## src/rtl/apb_cmd_master_if.sv

```systemverilog
// -----------------------------------------------------------------------------
// apb_cmd_master_if
// Groups the signals of apb_cmd_master into one bundle: the command channel
// from the sequencer, the response channel back to it, the busy flag and the
// APB4 master bus towards the interconnect.
//
// Signals:
//   cmd_valid/cmd_ready        command handshake (sequencer -> master)
//   cmd_write/addr/wdata/strb  command payload
//   rsp_valid/rsp_ready        response handshake (master -> sequencer)
//   rsp_rdata/err/timeout      response payload
//   busy                       master has queued or in-flight work
//   PSEL..PSTRB                APB request signals driven by the master
//   PREADY/PRDATA/PSLVERR      APB completion signals driven by the slave
//
// Modports:
//   master  the apb_cmd_master side
//   slave   the environment side (sequencer plus APB slave)
// -----------------------------------------------------------------------------
interface apb_cmd_master_if #(
  parameter int ADDR_W = 32,
  parameter int DATA_W = 32
);
  logic                cmd_valid;
  logic                cmd_ready;
  logic                cmd_write;
  logic [ADDR_W-1:0]   cmd_addr;
  logic [DATA_W-1:0]   cmd_wdata;
  logic [DATA_W/8-1:0] cmd_strb;

  logic                rsp_valid;
  logic                rsp_ready;
  logic [DATA_W-1:0]   rsp_rdata;
  logic                rsp_err;
  logic                rsp_timeout;

  logic                busy;

  logic                PSEL;
  logic                PENABLE;
  logic                PWRITE;
  logic [ADDR_W-1:0]   PADDR;
  logic [DATA_W-1:0]   PWDATA;
  logic [DATA_W/8-1:0] PSTRB;
  logic                PREADY;
  logic [DATA_W-1:0]   PRDATA;
  logic                PSLVERR;

  modport master (
    input  cmd_valid, cmd_write, cmd_addr, cmd_wdata, cmd_strb,
    input  rsp_ready,
    input  PREADY, PRDATA, PSLVERR,
    output cmd_ready,
    output rsp_valid, rsp_rdata, rsp_err, rsp_timeout,
    output busy,
    output PSEL, PENABLE, PWRITE, PADDR, PWDATA, PSTRB
  );

  modport slave (
    output cmd_valid, cmd_write, cmd_addr, cmd_wdata, cmd_strb,
    output rsp_ready,
    output PREADY, PRDATA, PSLVERR,
    input  cmd_ready,
    input  rsp_valid, rsp_rdata, rsp_err, rsp_timeout,
    input  busy,
    input  PSEL, PENABLE, PWRITE, PADDR, PWDATA, PSTRB
  );
endinterface

```

## src/rtl/apb_cmd_master.sv

```systemverilog
// -----------------------------------------------------------------------------
// apb_cmd_master
// APB4 master driven from a command FIFO. Each queued command is executed as
// one SETUP/ACCESS transfer; its result (read data, slave error or timeout) is
// returned through a single-entry response register with valid/ready.
//
// Ports:
//   PCLK    clock, everything on the rising edge
//   PRESET  synchronous active-high reset
//   bus     apb_cmd_master_if.master: command channel, response channel,
//           busy flag and the APB4 master bus
//
// Parameters:
//   ADDR_W, DATA_W  address / data widths (DATA_W multiple of 8, 8..64)
//   FIFO_DEPTH      command FIFO entries (power of two, >= 2)
//   TIMEOUT         max ACCESS cycles before abort, 0 disables the abort
// -----------------------------------------------------------------------------
module apb_cmd_master #(
  parameter int ADDR_W     = 32,
  parameter int DATA_W     = 32,
  parameter int FIFO_DEPTH = 4,
  parameter int TIMEOUT    = 16
) (
  input  logic             PCLK,
  input  logic             PRESET,
  apb_cmd_master_if.master bus
);
  localparam int STRB_W = DATA_W / 8;
  localparam int PTR_W  = $clog2(FIFO_DEPTH);
  localparam int CNT_W  = PTR_W + 1;
  localparam int WAIT_W = $clog2(TIMEOUT + 1) + 1;
  localparam logic [CNT_W-1:0]  CNT_FULL  = CNT_W'(FIFO_DEPTH);
  localparam logic [WAIT_W-1:0] WAIT_LAST = WAIT_W'((TIMEOUT > 0) ? TIMEOUT - 1 : 0);

  typedef enum logic [1:0] { IDLE, SETUP, ACCESS } state_t;

  state_t r_state;
  state_t w_nextState;

  logic              r_fifoWrite [FIFO_DEPTH];
  logic [ADDR_W-1:0] r_fifoAddr  [FIFO_DEPTH];
  logic [DATA_W-1:0] r_fifoWdata [FIFO_DEPTH];
  logic [STRB_W-1:0] r_fifoStrb  [FIFO_DEPTH];
  logic [PTR_W-1:0]  r_wrPtr;
  logic [PTR_W-1:0]  r_rdPtr;
  logic [CNT_W-1:0]  r_count;
  logic              r_readyEn;

  logic [WAIT_W-1:0] r_waitCnt;
  logic              r_pwrite;
  logic [ADDR_W-1:0] r_paddr;
  logic [DATA_W-1:0] r_pwdata;
  logic [STRB_W-1:0] r_pstrb;

  logic              r_rspValid;
  logic [DATA_W-1:0] r_rspRdata;
  logic              r_rspErr;
  logic              r_rspTimeout;

  logic w_cmdReady;
  logic w_push;
  logic w_pop;
  logic w_empty;
  logic w_start;
  logic w_timeout;
  logic w_done;
  logic w_psel;
  logic w_penable;
  logic w_busy;

  // r_readyEn holds cmd_ready low for the reset cycle itself, so every output
  // reads 0 while PRESET is being applied. A full FIFO refuses a push even
  // when a pop happens on the same edge.
  assign w_cmdReady = r_readyEn && (r_count != CNT_FULL);
  assign w_push     = bus.cmd_valid && w_cmdReady;
  assign w_empty    = (r_count == '0);

  // A transfer may only start while the response slot is free or draining,
  // which guarantees a completion never overwrites an unread response.
  assign w_start   = (r_state == IDLE) && !w_empty && (!r_rspValid || bus.rsp_ready);
  assign w_timeout = (TIMEOUT != 0) && !bus.PREADY && (r_waitCnt == WAIT_LAST);
  assign w_done    = (r_state == ACCESS) && (bus.PREADY || w_timeout);
  assign w_pop     = w_done;

  // Command storage: plain array, no reset needed since the count gates it.
  always_ff @(posedge PCLK) begin
    if (w_push) begin
      r_fifoWrite[r_wrPtr] <= bus.cmd_write;
      r_fifoAddr[r_wrPtr]  <= bus.cmd_addr;
      r_fifoWdata[r_wrPtr] <= bus.cmd_wdata;
      r_fifoStrb[r_wrPtr]  <= bus.cmd_strb;
    end
  end

  // FIFO pointers and occupancy count. The head entry stays in the FIFO for
  // the whole transfer and is popped only when the transfer completes.
  always_ff @(posedge PCLK) begin
    if (PRESET) begin
      r_wrPtr   <= '0;
      r_rdPtr   <= '0;
      r_count   <= '0;
      r_readyEn <= 1'b0;
    end else begin
      r_readyEn <= 1'b1;
      if (w_push) r_wrPtr <= r_wrPtr + PTR_W'(1);
      if (w_pop)  r_rdPtr <= r_rdPtr + PTR_W'(1);
      case ({w_push, w_pop})
        2'b10:   r_count <= r_count + CNT_W'(1);
        2'b01:   r_count <= r_count - CNT_W'(1);
        default: r_count <= r_count;
      endcase
    end
  end

  // FSM state register.
  always_ff @(posedge PCLK) begin
    if (PRESET) r_state <= IDLE;
    else        r_state <= w_nextState;
  end

  // FSM next-state logic: SETUP always lasts one cycle, ACCESS until PREADY
  // or the wait-state limit.
  always_comb begin
    w_nextState = r_state;
    case (r_state)
      IDLE:    if (w_start) w_nextState = SETUP;
      SETUP:   w_nextState = ACCESS;
      ACCESS:  if (w_done) w_nextState = IDLE;
      default: w_nextState = IDLE;
    endcase
  end

  // FSM outputs.
  always_comb begin
    w_psel    = (r_state != IDLE);
    w_penable = (r_state == ACCESS);
    w_busy    = (r_state != IDLE) || !w_empty;
  end

  // APB address/control: captured from the FIFO head when a transfer starts
  // and held unchanged until the next start. Reads never drive strobes.
  always_ff @(posedge PCLK) begin
    if (PRESET) begin
      r_pwrite <= 1'b0;
      r_paddr  <= '0;
      r_pwdata <= '0;
      r_pstrb  <= '0;
    end else if (w_start) begin
      r_pwrite <= r_fifoWrite[r_rdPtr];
      r_paddr  <= r_fifoAddr[r_rdPtr];
      r_pwdata <= r_fifoWdata[r_rdPtr];
      r_pstrb  <= r_fifoWrite[r_rdPtr] ? r_fifoStrb[r_rdPtr] : '0;
    end
  end

  // Wait-state counter: counts ACCESS cycles with PREADY low, cleared at the
  // start of every transfer.
  always_ff @(posedge PCLK) begin
    if (PRESET) begin
      r_waitCnt <= '0;
    end else if (w_start) begin
      r_waitCnt <= '0;
    end else if ((r_state == ACCESS) && !bus.PREADY) begin
      r_waitCnt <= r_waitCnt + WAIT_W'(1);
    end
  end

  // Response register. PREADY wins over the timeout on the same cycle; the
  // slave's PRDATA/PSLVERR only matter when PREADY is high.
  always_ff @(posedge PCLK) begin
    if (PRESET) begin
      r_rspValid   <= 1'b0;
      r_rspRdata   <= '0;
      r_rspErr     <= 1'b0;
      r_rspTimeout <= 1'b0;
    end else if (w_done) begin
      r_rspValid   <= 1'b1;
      r_rspRdata   <= (bus.PREADY && !r_pwrite && !bus.PSLVERR) ? bus.PRDATA : '0;
      r_rspErr     <= bus.PREADY ? bus.PSLVERR : 1'b1;
      r_rspTimeout <= !bus.PREADY;
    end else if (r_rspValid && bus.rsp_ready) begin
      r_rspValid   <= 1'b0;
    end
  end

  assign bus.cmd_ready   = w_cmdReady;
  assign bus.rsp_valid   = r_rspValid;
  assign bus.rsp_rdata   = r_rspRdata;
  assign bus.rsp_err     = r_rspErr;
  assign bus.rsp_timeout = r_rspTimeout;
  assign bus.busy        = w_busy;
  assign bus.PSEL        = w_psel;
  assign bus.PENABLE     = w_penable;
  assign bus.PWRITE      = r_pwrite;
  assign bus.PADDR       = r_paddr;
  assign bus.PWDATA      = r_pwdata;
  assign bus.PSTRB       = r_pstrb;
endmodule

```

## src/flat_wrapper.sv

```systemverilog
// flat-port wrapper written by rule: the top's interface ports become plain ports
module apb_cmd_master_flat 
#(
  parameter int ADDR_W     = 32,
  parameter int DATA_W     = 32,
  parameter int FIFO_DEPTH = 4,
  parameter int TIMEOUT    = 16
)
  (PCLK, PRESET, bus_cmd_valid, bus_cmd_write, bus_cmd_addr, bus_cmd_wdata, bus_cmd_strb, bus_rsp_ready, bus_PREADY, bus_PRDATA, bus_PSLVERR, bus_cmd_ready, bus_rsp_valid, bus_rsp_rdata, bus_rsp_err, bus_rsp_timeout, bus_busy, bus_PSEL, bus_PENABLE, bus_PWRITE, bus_PADDR, bus_PWDATA, bus_PSTRB);
  apb_cmd_master_if #(.ADDR_W(ADDR_W), .DATA_W(DATA_W)) bus_i ();
  input  logic PCLK;
  input  logic PRESET;
  input wire logic [$bits(bus_i.cmd_valid)-1:0] bus_cmd_valid;
  input wire logic [$bits(bus_i.cmd_write)-1:0] bus_cmd_write;
  input wire logic [$bits(bus_i.cmd_addr)-1:0] bus_cmd_addr;
  input wire logic [$bits(bus_i.cmd_wdata)-1:0] bus_cmd_wdata;
  input wire logic [$bits(bus_i.cmd_strb)-1:0] bus_cmd_strb;
  input wire logic [$bits(bus_i.rsp_ready)-1:0] bus_rsp_ready;
  input wire logic [$bits(bus_i.PREADY)-1:0] bus_PREADY;
  input wire logic [$bits(bus_i.PRDATA)-1:0] bus_PRDATA;
  input wire logic [$bits(bus_i.PSLVERR)-1:0] bus_PSLVERR;
  output wire logic [$bits(bus_i.cmd_ready)-1:0] bus_cmd_ready;
  output wire logic [$bits(bus_i.rsp_valid)-1:0] bus_rsp_valid;
  output wire logic [$bits(bus_i.rsp_rdata)-1:0] bus_rsp_rdata;
  output wire logic [$bits(bus_i.rsp_err)-1:0] bus_rsp_err;
  output wire logic [$bits(bus_i.rsp_timeout)-1:0] bus_rsp_timeout;
  output wire logic [$bits(bus_i.busy)-1:0] bus_busy;
  output wire logic [$bits(bus_i.PSEL)-1:0] bus_PSEL;
  output wire logic [$bits(bus_i.PENABLE)-1:0] bus_PENABLE;
  output wire logic [$bits(bus_i.PWRITE)-1:0] bus_PWRITE;
  output wire logic [$bits(bus_i.PADDR)-1:0] bus_PADDR;
  output wire logic [$bits(bus_i.PWDATA)-1:0] bus_PWDATA;
  output wire logic [$bits(bus_i.PSTRB)-1:0] bus_PSTRB;
  assign bus_i.cmd_valid = bus_cmd_valid;
  assign bus_i.cmd_write = bus_cmd_write;
  assign bus_i.cmd_addr = bus_cmd_addr;
  assign bus_i.cmd_wdata = bus_cmd_wdata;
  assign bus_i.cmd_strb = bus_cmd_strb;
  assign bus_i.rsp_ready = bus_rsp_ready;
  assign bus_i.PREADY = bus_PREADY;
  assign bus_i.PRDATA = bus_PRDATA;
  assign bus_i.PSLVERR = bus_PSLVERR;
  assign bus_cmd_ready = bus_i.cmd_ready;
  assign bus_rsp_valid = bus_i.rsp_valid;
  assign bus_rsp_rdata = bus_i.rsp_rdata;
  assign bus_rsp_err = bus_i.rsp_err;
  assign bus_rsp_timeout = bus_i.rsp_timeout;
  assign bus_busy = bus_i.busy;
  assign bus_PSEL = bus_i.PSEL;
  assign bus_PENABLE = bus_i.PENABLE;
  assign bus_PWRITE = bus_i.PWRITE;
  assign bus_PADDR = bus_i.PADDR;
  assign bus_PWDATA = bus_i.PWDATA;
  assign bus_PSTRB = bus_i.PSTRB;
  apb_cmd_master #(.ADDR_W(ADDR_W), .DATA_W(DATA_W), .FIFO_DEPTH(FIFO_DEPTH), .TIMEOUT(TIMEOUT)) u_core (.PCLK(PCLK), .PRESET(PRESET), .bus(bus_i));
endmodule
```

## config.mk

```make
export PLATFORM = asap7
export DESIGN_NAME = apb_cmd_master_flat
export DESIGN_NICKNAME = d
export VERILOG_FILES = /design/src/rtl/apb_cmd_master_if.sv /design/src/rtl/apb_cmd_master.sv /design/src/flat_wrapper.sv
export SDC_FILE = /design/constraint.sdc
export NUM_CORES = 1
export LEC_CHECK = 0
export ABC_AREA = 0
export BUFFER_PORTS_ARGS = -buffer_cell BUFx4_ASAP7_75t_R
export CAP_MARGIN = 40
export CORE_MARGIN = 2
export CORE_UTILIZATION = 64
export CORNER = TC
export DETAILED_ROUTE_END_ITERATION = 10
export GPL_ROUTABILITY_DRIVEN = 0
export PLACE_DENSITY = 0.87
export SLEW_MARGIN = 20
export SYNTH_ARGS = -nofsm -noshare
export SYNTH_HDL_FRONTEND = slang
export SYNTH_SLANG_ARGS = --single-unit
```

## constraint.sdc

```tcl
# times in ps, capacitances in fF
create_clock -name PCLK -period 655 [get_ports PCLK]
set_input_delay 98.25 -clock PCLK [delete_from_list [all_inputs] [get_ports PCLK]]
set_output_delay 98.25 -clock PCLK [all_outputs]
set_load 5 [all_outputs]
```

==> impl_metrics.yaml, run 1 <==
timing:
  slew_violations: 0
  setup_viol: 0
  hold_viol: 0
  rsz0062_at_grt: "no"
  worstMarginPinSlew_ps: 249
  finalCriticalPeriod_ps: 498
  whs_ps: 26.1
  slew_headroom: 0.221
  fin_crit_sh: 0.761
  timing.fmax_mhz: 2010
  setup_slack_ps: 157
  totalNegativeSetupSlack_ps: 0
  final.setup_skew_ps: 8.15
cells_and_area:
  areaGrowthSynthToFinish_pct: 10.1
  mostFrequentLayoutCell: "DFFHQNx1"
  final_cell_mix: "DFFHQNx1, AO21x1, INVx1"
  diodes: 0
  nets: 2191
  fillers: 1924
  drive_gt1_frac: 0.326
clocking:
  clock_latency_ps: 104
  cts-root-buf: "BUFx4"
  cts_htree_levels: 2
  postCtsSetupBuffers: 0
  cts_buffer_depth: 3
  post_cts_resized: 0
  cts_tree: "built"
  cts.clk_slew.worst_paths_ps: 16
  numCtsBuffers: 46
  cts_hold_buf: 0
  clkSinkCount: 398
place:
  dpl_worst_slack_ps: 184
  place_hpwl_um: 3280
  numPortBuffers: 214
power:
  p_leak_uw: 0.255
  p_clk_frac: 0.253
  swShare: 0.269
  p_per_area_nw_per_um2: 7790
  ir_worst_vdd_uv: 2760
  pwr-share-comb: 0.261
  power.internal_uw: 1590
  power_uw: 2170
  switching_power_uw: 585
  seqPwrFrac: 0.486
worst_setup_path:
  cpPeakStageDelay_ps: 89
  cpLargestDelayFamily: "simple AND/OR/NAND/NOR gates"
  cp-start-kind: "flip-flop"
  r2r_end: "u_core.r_fifoWdata[0][12]$_DFFE_PP_"
  crit_fanout: 82
  worstPathArrival_ps: 592
  critPathKind: "flip-flop to flip-flop"
  rr_worst_depth: 6
  crit_path_end_kind: "flip-flop"
  r2r-start: "u_core.r_count[0]$_SDFFE_PP0P_"
  ff2ff_setup_slack_ps: 157
  cpMaxStageDelayCell: "OA211x2"
  critPathBufInv: 1
  cp.required_ps: 749
  crit_path_cell_trace: "NAND2x1 -> OA211x2 -> AND3x4 -> BUFx10 -> NOR2x1 -> AO21x1"
  critPathLaunch: "u_core.r_count[0]$_SDFFE_PP0P_"
floorplan:
  start_util: 0.650
  io_pins: 215
  row_count: 73
  dieWidth_um: 23.9
  die_h_um: 23.9
  die_area_um2: 572
  core-area_um2: 391
global_route:
  grt_pass1_wl_um: 7900
  grt_start_max_net_pins: 147
  gr-total-overflow: 0
  grt_pass1_vias: 15700
  grtUsageTotal: 0.104
yosys:
  synth-seq-cells: 398
  seq_area_frac_synth: 0.457
  synthDistinctLibCells: 34
  syn_inst: 1950
  yosys_warnings: 1
  syn_area_per_cell_um2: 0.130
  syn-num-nets: 2057
  syn_area_um2: 254
route:
  via_per_inst: 7.43
  drtIter0Drc: 308
  wirelength_um: 5020
  dr.pass1.iters: 4
  vias: 16800
  wire_per_inst_um: 2.22
  drcViolationCount: 0
  ant_nets: 0
job:
  max_cap_violations: 0
min_path:
  hp-class: "primary input to flip-flop"
  whs_endpoint: "u_core.r_fifoWdata[2][17]$_DFFE_PP_"
  min_path_cells: 2
  hold_path.startpoint: "bus_cmd_wdata[17]"
run_status:
  status: "finished, final reports clean"
-- metal layers --
layer  GRT usage  wire [um]
M5        0.0279        231
M3         0.207       2350
M4        0.0452        627
M6             0          0
M2         0.228       1800
M7             0          0
-- stage by stage --
stage / util / instance area [um^2] / cells
6_report: 0.715 / 279 / 2263
3_5_place_dp: 0.686 / 268 / 2181
2_1_floorplan: - / 254 / 1950
5_1_grt: 0.715 / 279 / 2263
3_3_place_gp: 0.683 / 267 / 2177
4_1_cts: 0.714 / 279 / 2262
-- synthesized netlist by cell type (all sizes together) --
cell,n,area [um^2]
AND4,71,7.25
AO211,1,0.233
NOR2,140,12.2
AO21,281,24.6
AND2,110,9.68
AND3,45,4.17
OAI22,64,9.33
AO31,1,0.233
BUF,148,15.1
OA31,1,0.219
OR4,4,0.408
AO32,4,0.467
INV,260,11.4
OAI21,6,0.700
XOR2,1,0.160
XNOR2,5,0.802
OA211,72,8.40
OR2,4,0.350
OR3,7,0.627
OA21,168,17.1
NAND2,157,13.9
OR5,1,0.117
AO221,1,0.146
DFFHQN,398,116
-- power by group through the flow --
stage | clock (uW) | sequential [uW] | combinational (uW)
after CTS | 552 | 1060 | 567
after global placement | 0 | 1080 | 553
after floorplan | 0 | 1070 | 493
after global routing | 576 | 1060 | 594
after detailed placement | 0 | 1080 | 564
final | 550 | 1060 | 567
-- final cells by class --
| class | count | area, um^2 | area share |
|---|---|---|---|
| multi-input cells | 1144 | 111 | 0.398 |
| flip-flops and latches | 398 | 116 | 0.416 |
| well taps | 146 | 4.26 | 0.0152 |
| inverters | 260 | 11.4 | 0.0410 |
| repair buffers | 234 | 25.3 | 0.0905 |
| clock inverters | 2 | 0.190 | 0.000678 |
| clock buffers | 79 | 10.9 | 0.0390 |
-- cells by family after synthesis --
| group | Yosys count | synth area share |
|---|---|---|
| AOI/OAI and AO/OA | 599 | 0.242 |
| xor gates and xnor gates | 6 | 0.00379 |
| buffers and inverters | 408 | 0.105 |
| and+or+nand+nor | 539 | 0.192 |
| DFF | 398 | 0.457 |
-- worst register-to-register path, stage by stage (launching register included) --
cell	delay [ps]
DFFHQNx1	68
NAND2x1	30
OA211x2	89
AND3x4	93
BUFx10	106
NOR2x1	76
AO21x1	27
-- worst max-delay path by stage --
stage,end,depth (start not counted)
global route,u_core.r_fifoWdata[0][12]$_DFFE_PP_,6
floorplan,u_core.r_waitCnt[5]$_SDFFE_PP0P_,5
CTS,u_core.r_fifoWdata[0][15]$_DFFE_PP_,6
finish,u_core.r_fifoWdata[0][12]$_DFFE_PP_,6
detailed placement,u_core.r_fifoWdata[0][15]$_DFFE_PP_,6
global placement,u_core.r_fifoWdata[0][14]$_DFFE_PP_,6
-- state kept, by name (all words and copies together) (netlist names), 2 cells and up, named ones only --
register and cells:
u_core.r_fifoAddr 128, u_core.r_fifoWdata 128, u_core.bus.PADDR 32, u_core.bus.PWDATA 32
u_core.bus.rsp_rdata 32, u_core.r_fifoStrb 16, u_core.r_waitCnt 6, u_core.bus.PSTRB 4
u_core.r_fifoWrite 4, u_core.r_count 3, u_core.r_rdPtr 2, u_core.r_state 2
u_core.r_wrPtr 2
Power figures use the tool's default switching activity.
==> inputs of run 2 (changes only) <==
Settings changed: CORE_UTILIZATION 64 to 59, PLACE_DENSITY 0.87 to 0.82.
Clock period 655 ps to 480 ps, I/O delays scaled along.
==> impl_metrics.yaml, run 2 (synthesized netlist as in run 1, its figures left out) <==
worst_setup_path:
  cp-start-kind: "flip-flop"
  r2r_end: "u_core.r_fifoWdata[2][27]$_DFFE_PP_"
  cpMaxStageDelayCell: "OA211x2"
  crit_path_end_kind: "flip-flop"
  r2r-start: "u_core.r_count[0]$_SDFFE_PP0P_"
  critPathKind: "flip-flop to flip-flop"
  ff2ff_setup_slack_ps: 96
  crit_path_cell_trace: "NAND2x1 -> OA211x2 -> AND3x4 -> BUFx6f -> NOR2x1 -> AO21x1"
  critPathLaunch: "u_core.r_count[0]$_SDFFE_PP0P_"
  worstPathArrival_ps: 480
  crit_fanout: 54
  cpPeakStageDelay_ps: 72
  rr_worst_depth: 6
  endpoint: "u_core.r_fifoWdata[2][27]$_DFFE_PP_"
  cp.required_ps: 576
timing:
  hold_viol: 0
  worstMarginPinSlew_ps: 221
  whs_ps: 10.9
  totalNegativeSetupSlack_ps: 0
  fin_crit_sh: 0.801
  setup_viol: 0
  slew_violations: 0
  final.setup_skew_ps: 8.37
  rsz0062_at_grt: "no"
  timing.fmax_mhz: 2600
  slew_headroom: 0.309
  finalCriticalPeriod_ps: 384
clocking:
  cts.clk_slew.worst_paths_ps: 17
  clkSinkCount: 398
  numCtsBuffers: 47
  clock_latency_ps: 105
  cts_tree: "built"
  cts-root-buf: "BUFx4"
  cts_htree_levels: 2
  cts_buffer_depth: 3
job:
  max_cap_violations: 0
floorplan:
  row_count: 76
  start_util: 0.598
  core-area_um2: 424
  dieWidth_um: 24.7
  die_area_um2: 612
  io_pins: 215
  die_h_um: 24.7
route:
  wire_per_inst_um: 2.20
  wirelength_um: 5160
  via_per_inst: 7.33
  m2_length_um: 1910
  top_layer: "M5"
  vias: 17200
  routed-wl-m4_um: 623
  drtIter0Drc: 301
  dr.pass1.iters: 4
  dr_wl_m3_um: 2440
  ant_nets: 0
  drcViolationCount: 0
min_path:
  hold_path.startpoint: "bus_PRDATA[13]"
  hp-class: "primary input to flip-flop"
cells_and_area:
  final_cell_mix: "DFFHQNx1, AO21x1, INVx1"
  nets: 2271
  diodes: 0
  fin_cells: 2347
  final_cell_area_um2: 286
  areaGrowthSynthToFinish_pct: 12.5
  mostFrequentLayoutCell: "DFFHQNx1"
  largestRegisters: "u_core.r_fifoAddr: 128 flops, u_core.r_fifoWdata: 128 flops"
  final_core_util: 0.673
  drive_gt1_frac: 0.350
  fillers: 2089
global_route:
  grt_start_max_net_pins: 115
  grt_pass1_wl_um: 8150
  gr-total-overflow: 0
  grt_pass1_vias: 15900
  grtUsageTotal: 0.0988
place:
  place_inst: 2194
  numPortBuffers: 214
  placed_area_um2: 268
  place_hpwl_um: 3280
run_status:
  status: "finished, final reports clean"
power:
  p_leak_uw: 0.260
  p_per_area_nw_per_um2: 10600
  ir_worst_vdd_uv: 4110
## run 2: stage by stage
stage               worst slack [ps]  total power (uW)
floorplan                        218              2130
CTS                              102              3040
finish                          95.7              3040
global placement                 102              2230
global route                    88.6              3120
detailed placement              96.4              2240
## run 2: routing by layer
layer | up-vias | GRT usage
M2 | 9177 | 0.219
M1 | 6852 | -
M4 | 188 | 0.0408
M3 | 988 | 0.196
M7 | - | 0
M6 | 0 | 0
M5 | 0 | 0.0274
## run 2: where the power goes
part / internal [uW] / total (uW) / switching, uW
clock: 466 / 811 / 345
sequential: 1320 / 1440 / 123
combinational: 447 / 784 / 336
total: 2230 / 3040 / 804
## run 2: worst max-delay path, delay by kind of cell, from the launching register on
family	cells	cell delay, ps
AOI/OAI and AO/OA	2	98
and+or+nand+nor	3	118
buffers and inverters	1	44
DFF	1	68
## run 2: how the worst min path moves through the flow
stage / cells after the start / end / slack [ps]
final: 3 / u_core.bus.rsp_rdata[13]$_SDFFE_PP0P_ / 11
after detailed placement: 1 / u_core.bus.PADDR[28]$_SDFFE_PP0P_ / 52
after CTS: 3 / u_core.bus.rsp_valid$_SDFFE_PP0P_ / 3
after global placement: 1 / u_core.r_fifoStrb[0][0]$_DFFE_PP_ / 51
after floorplan: 1 / u_core.r_fifoStrb[0][0]$_DFFE_PP_ / 50
after global routing: 3 / u_core.bus.rsp_rdata[10]$_SDFFE_PP0P_ / 1
## run 2: timing repair
| item | 4_1_cts | 5_1_grt |
|---|---|---|
| hold buffers | 71 | 1 |
| endpoints found under the hold margin | 209 | 1 |
| setup buffers | 0 | 0 |
| gates resized for setup | 0 | 0 |
## run 2: final cells by class
type	count	area, um^2	area share
inverters	260	11.4	0.0401
flip-flops and latches	398	116	0.407
well taps	152	4.43	0.0155
clock inverters	2	0.146	0.000510
multi-input cells	1144	111	0.389
clock buffers	78	12.0	0.0419
repair buffers	313	30.3	0.106
==> inputs of run 3 (changes only) <==
Settings changed: CORE_UTILIZATION 59 to 53, PLACE_DENSITY 0.82 to 0.78.
Clock period 480 ps to 330 ps, I/O delays scaled along.
==> impl_metrics.yaml, run 3 (synthesized netlist as in run 1, its figures left out) <==
global_route:
  grt_start_max_net_pins: 118
  grtUsageTotal: 0.0910
  gr-total-overflow: 0
  grt_pass1_wl_um: 8280
  grt_pass1_vias: 16100
timing:
  finalCriticalPeriod_ps: 321
  final.setup_skew_ps: 11.1
  rsz0062_at_grt: "no"
  slew_violations: 0
  setup_viol: 0
  slew_headroom: 0.398
  setup_slack_ps: 8.93
  worstMarginPinSlew_ps: 193
  fin_crit_sh: 0.973
  hold_viol: 0
  timing.fmax_mhz: 3110
  totalNegativeSetupSlack_ps: 0
route:
  drcViolationCount: 0
  via_per_inst: 7.24
  ant_nets: 0
  drtIter0Drc: 415
  wire_per_inst_um: 2.20
  wirelength_um: 5260
  vias: 17400
  dr.pass1.iters: 4
floorplan:
  die_h_um: 25.9
  start_util: 0.539
  core-area_um2: 471
  dieWidth_um: 25.9
  io_pins: 215
  die_area_um2: 670
  row_count: 80
clocking:
  clock_latency_ps: 95
  cts-root-buf: "BUFx8"
  cts_buffer_depth: 3
  numCtsBuffers: 22
  cts.clk_slew.worst_paths_ps: 18
  clkSinkCount: 398
  cts_htree_levels: 1
  cts_tree: "built"
cells_and_area:
  diodes: 0
  nets: 2331
  mostFrequentLayoutCell: "DFFHQNx1"
  fillers: 2239
  areaGrowthSynthToFinish_pct: 14.5
  final_cell_area_um2: 291
  final_core_util: 0.617
  final_cell_mix: "DFFHQNx1, AO21x1, INVx1"
  largestRegisters: "u_core.r_fifoAddr: 128 flops, u_core.r_fifoWdata: 128 flops"
  drive_gt1_frac: 0.363
power:
  p_leak_uw: 0.268
  p_per_area_nw_per_um2: 14700
  ir_worst_vdd_uv: 8020
  power_uw: 4290
place:
  dpl_worst_slack_ps: 35.1
  numPortBuffers: 214
  place_hpwl_um: 3310
  placed_area_um2: 271
worst_setup_path:
  cp-start-kind: "flip-flop"
  crit_path_end_kind: "output port"
  critPathKind: "flip-flop to output port"
  cp.required_ps: 281
  crit_fanout: 6
  worstPathArrival_ps: 272
run_status:
  status: "finished, final reports clean"
job:
  max_cap_violations: 0
min_path:
  hp-class: "primary input to flip-flop"
## run 3: cell types whose count changed in the layout (fill, tap and decap cells not counted), sizes merged
cell | previous run | this run
INV | 262 | 265
CKINVDC | 0 | 2
BUF | 391 | 429
## run 3: power by group
group | switching [uW] | internal [uW] | total (uW)
clock network | 508 | 521 | 1030
registers | 174 | 1910 | 2090
logic | 499 | 671 | 1170
## run 3: routing by layer
metal  vias to the layer above  global-route usage  wire length, um
M2                        9275               0.213             2040
M6                           0                   0                0
M5                           0              0.0154              138
M1                        6955                   -                -
M3                         969               0.182             2470
M7                           -                   0                0
M4                         153              0.0328              610
## run 3: layout make-up
type                            instances  area (um^2)  share of cell area
Tap cell                              160         4.67              0.0161
Inverter                              260         11.4              0.0394
Clock buffer                           31         7.99              0.0275
Clock inverter                          7         1.21             0.00416
Multi-Input combinational cell       1144          111               0.383
Timing Repair Buffer                  398         37.9               0.131
Sequential cell                       398          116               0.400
## run 3: repair_timing
item                                   in CTS  in global routing
pin swaps                                   0                  0
hold buffers                              132                 13
gates cloned                                0                  0
setup endpoints to repair                   1                  2
endpoints found under the hold margin     304                 20
gates resized for setup                     1                  0
setup buffers                               0                  2
## run 3: worst paths after layout
path / from / to / slack [ps] / cells after the start
setup / recovery: u_core.r_count[1]$_SDFFE_PP0P_ / bus_busy / 9 / 4
hold / removal: bus_cmd_wdata[7] / u_core.r_fifoWdata[2][7]$_DFFE_PP_ / 4 / 3
setup reg to reg: u_core.r_rdPtr[0]$_SDFFE_PP0P_ / u_core.bus.PWDATA[2]$_SDFFE_PP0P_ / 25 / 5
hold reg to reg: u_core.r_fifoStrb[0][0]$_DFFE_PP_ / u_core.r_fifoStrb[0][0]$_DFFE_PP_ / 51 / 1
## run 3: through the flow
| step | std cells | hold slack, ps |
|---|---|---|
| 3_5_place_dp | 2213 | 51.9 |
| 3_3_place_gp | 2213 | 51.4 |
| 4_1_cts | 2383 | 0.0596 |
| 2_1_floorplan | 1950 | 50.2 |
| 5_1_grt | 2398 | 0.108 |
| 6_report | 2398 | 3.93 |
## run 3: critical path: stages (launching register included)
cell and delay (ps):
DFFHQNx1 71, AND3x1 37, AND3x1 27, INVx1 8, BUFx4 31
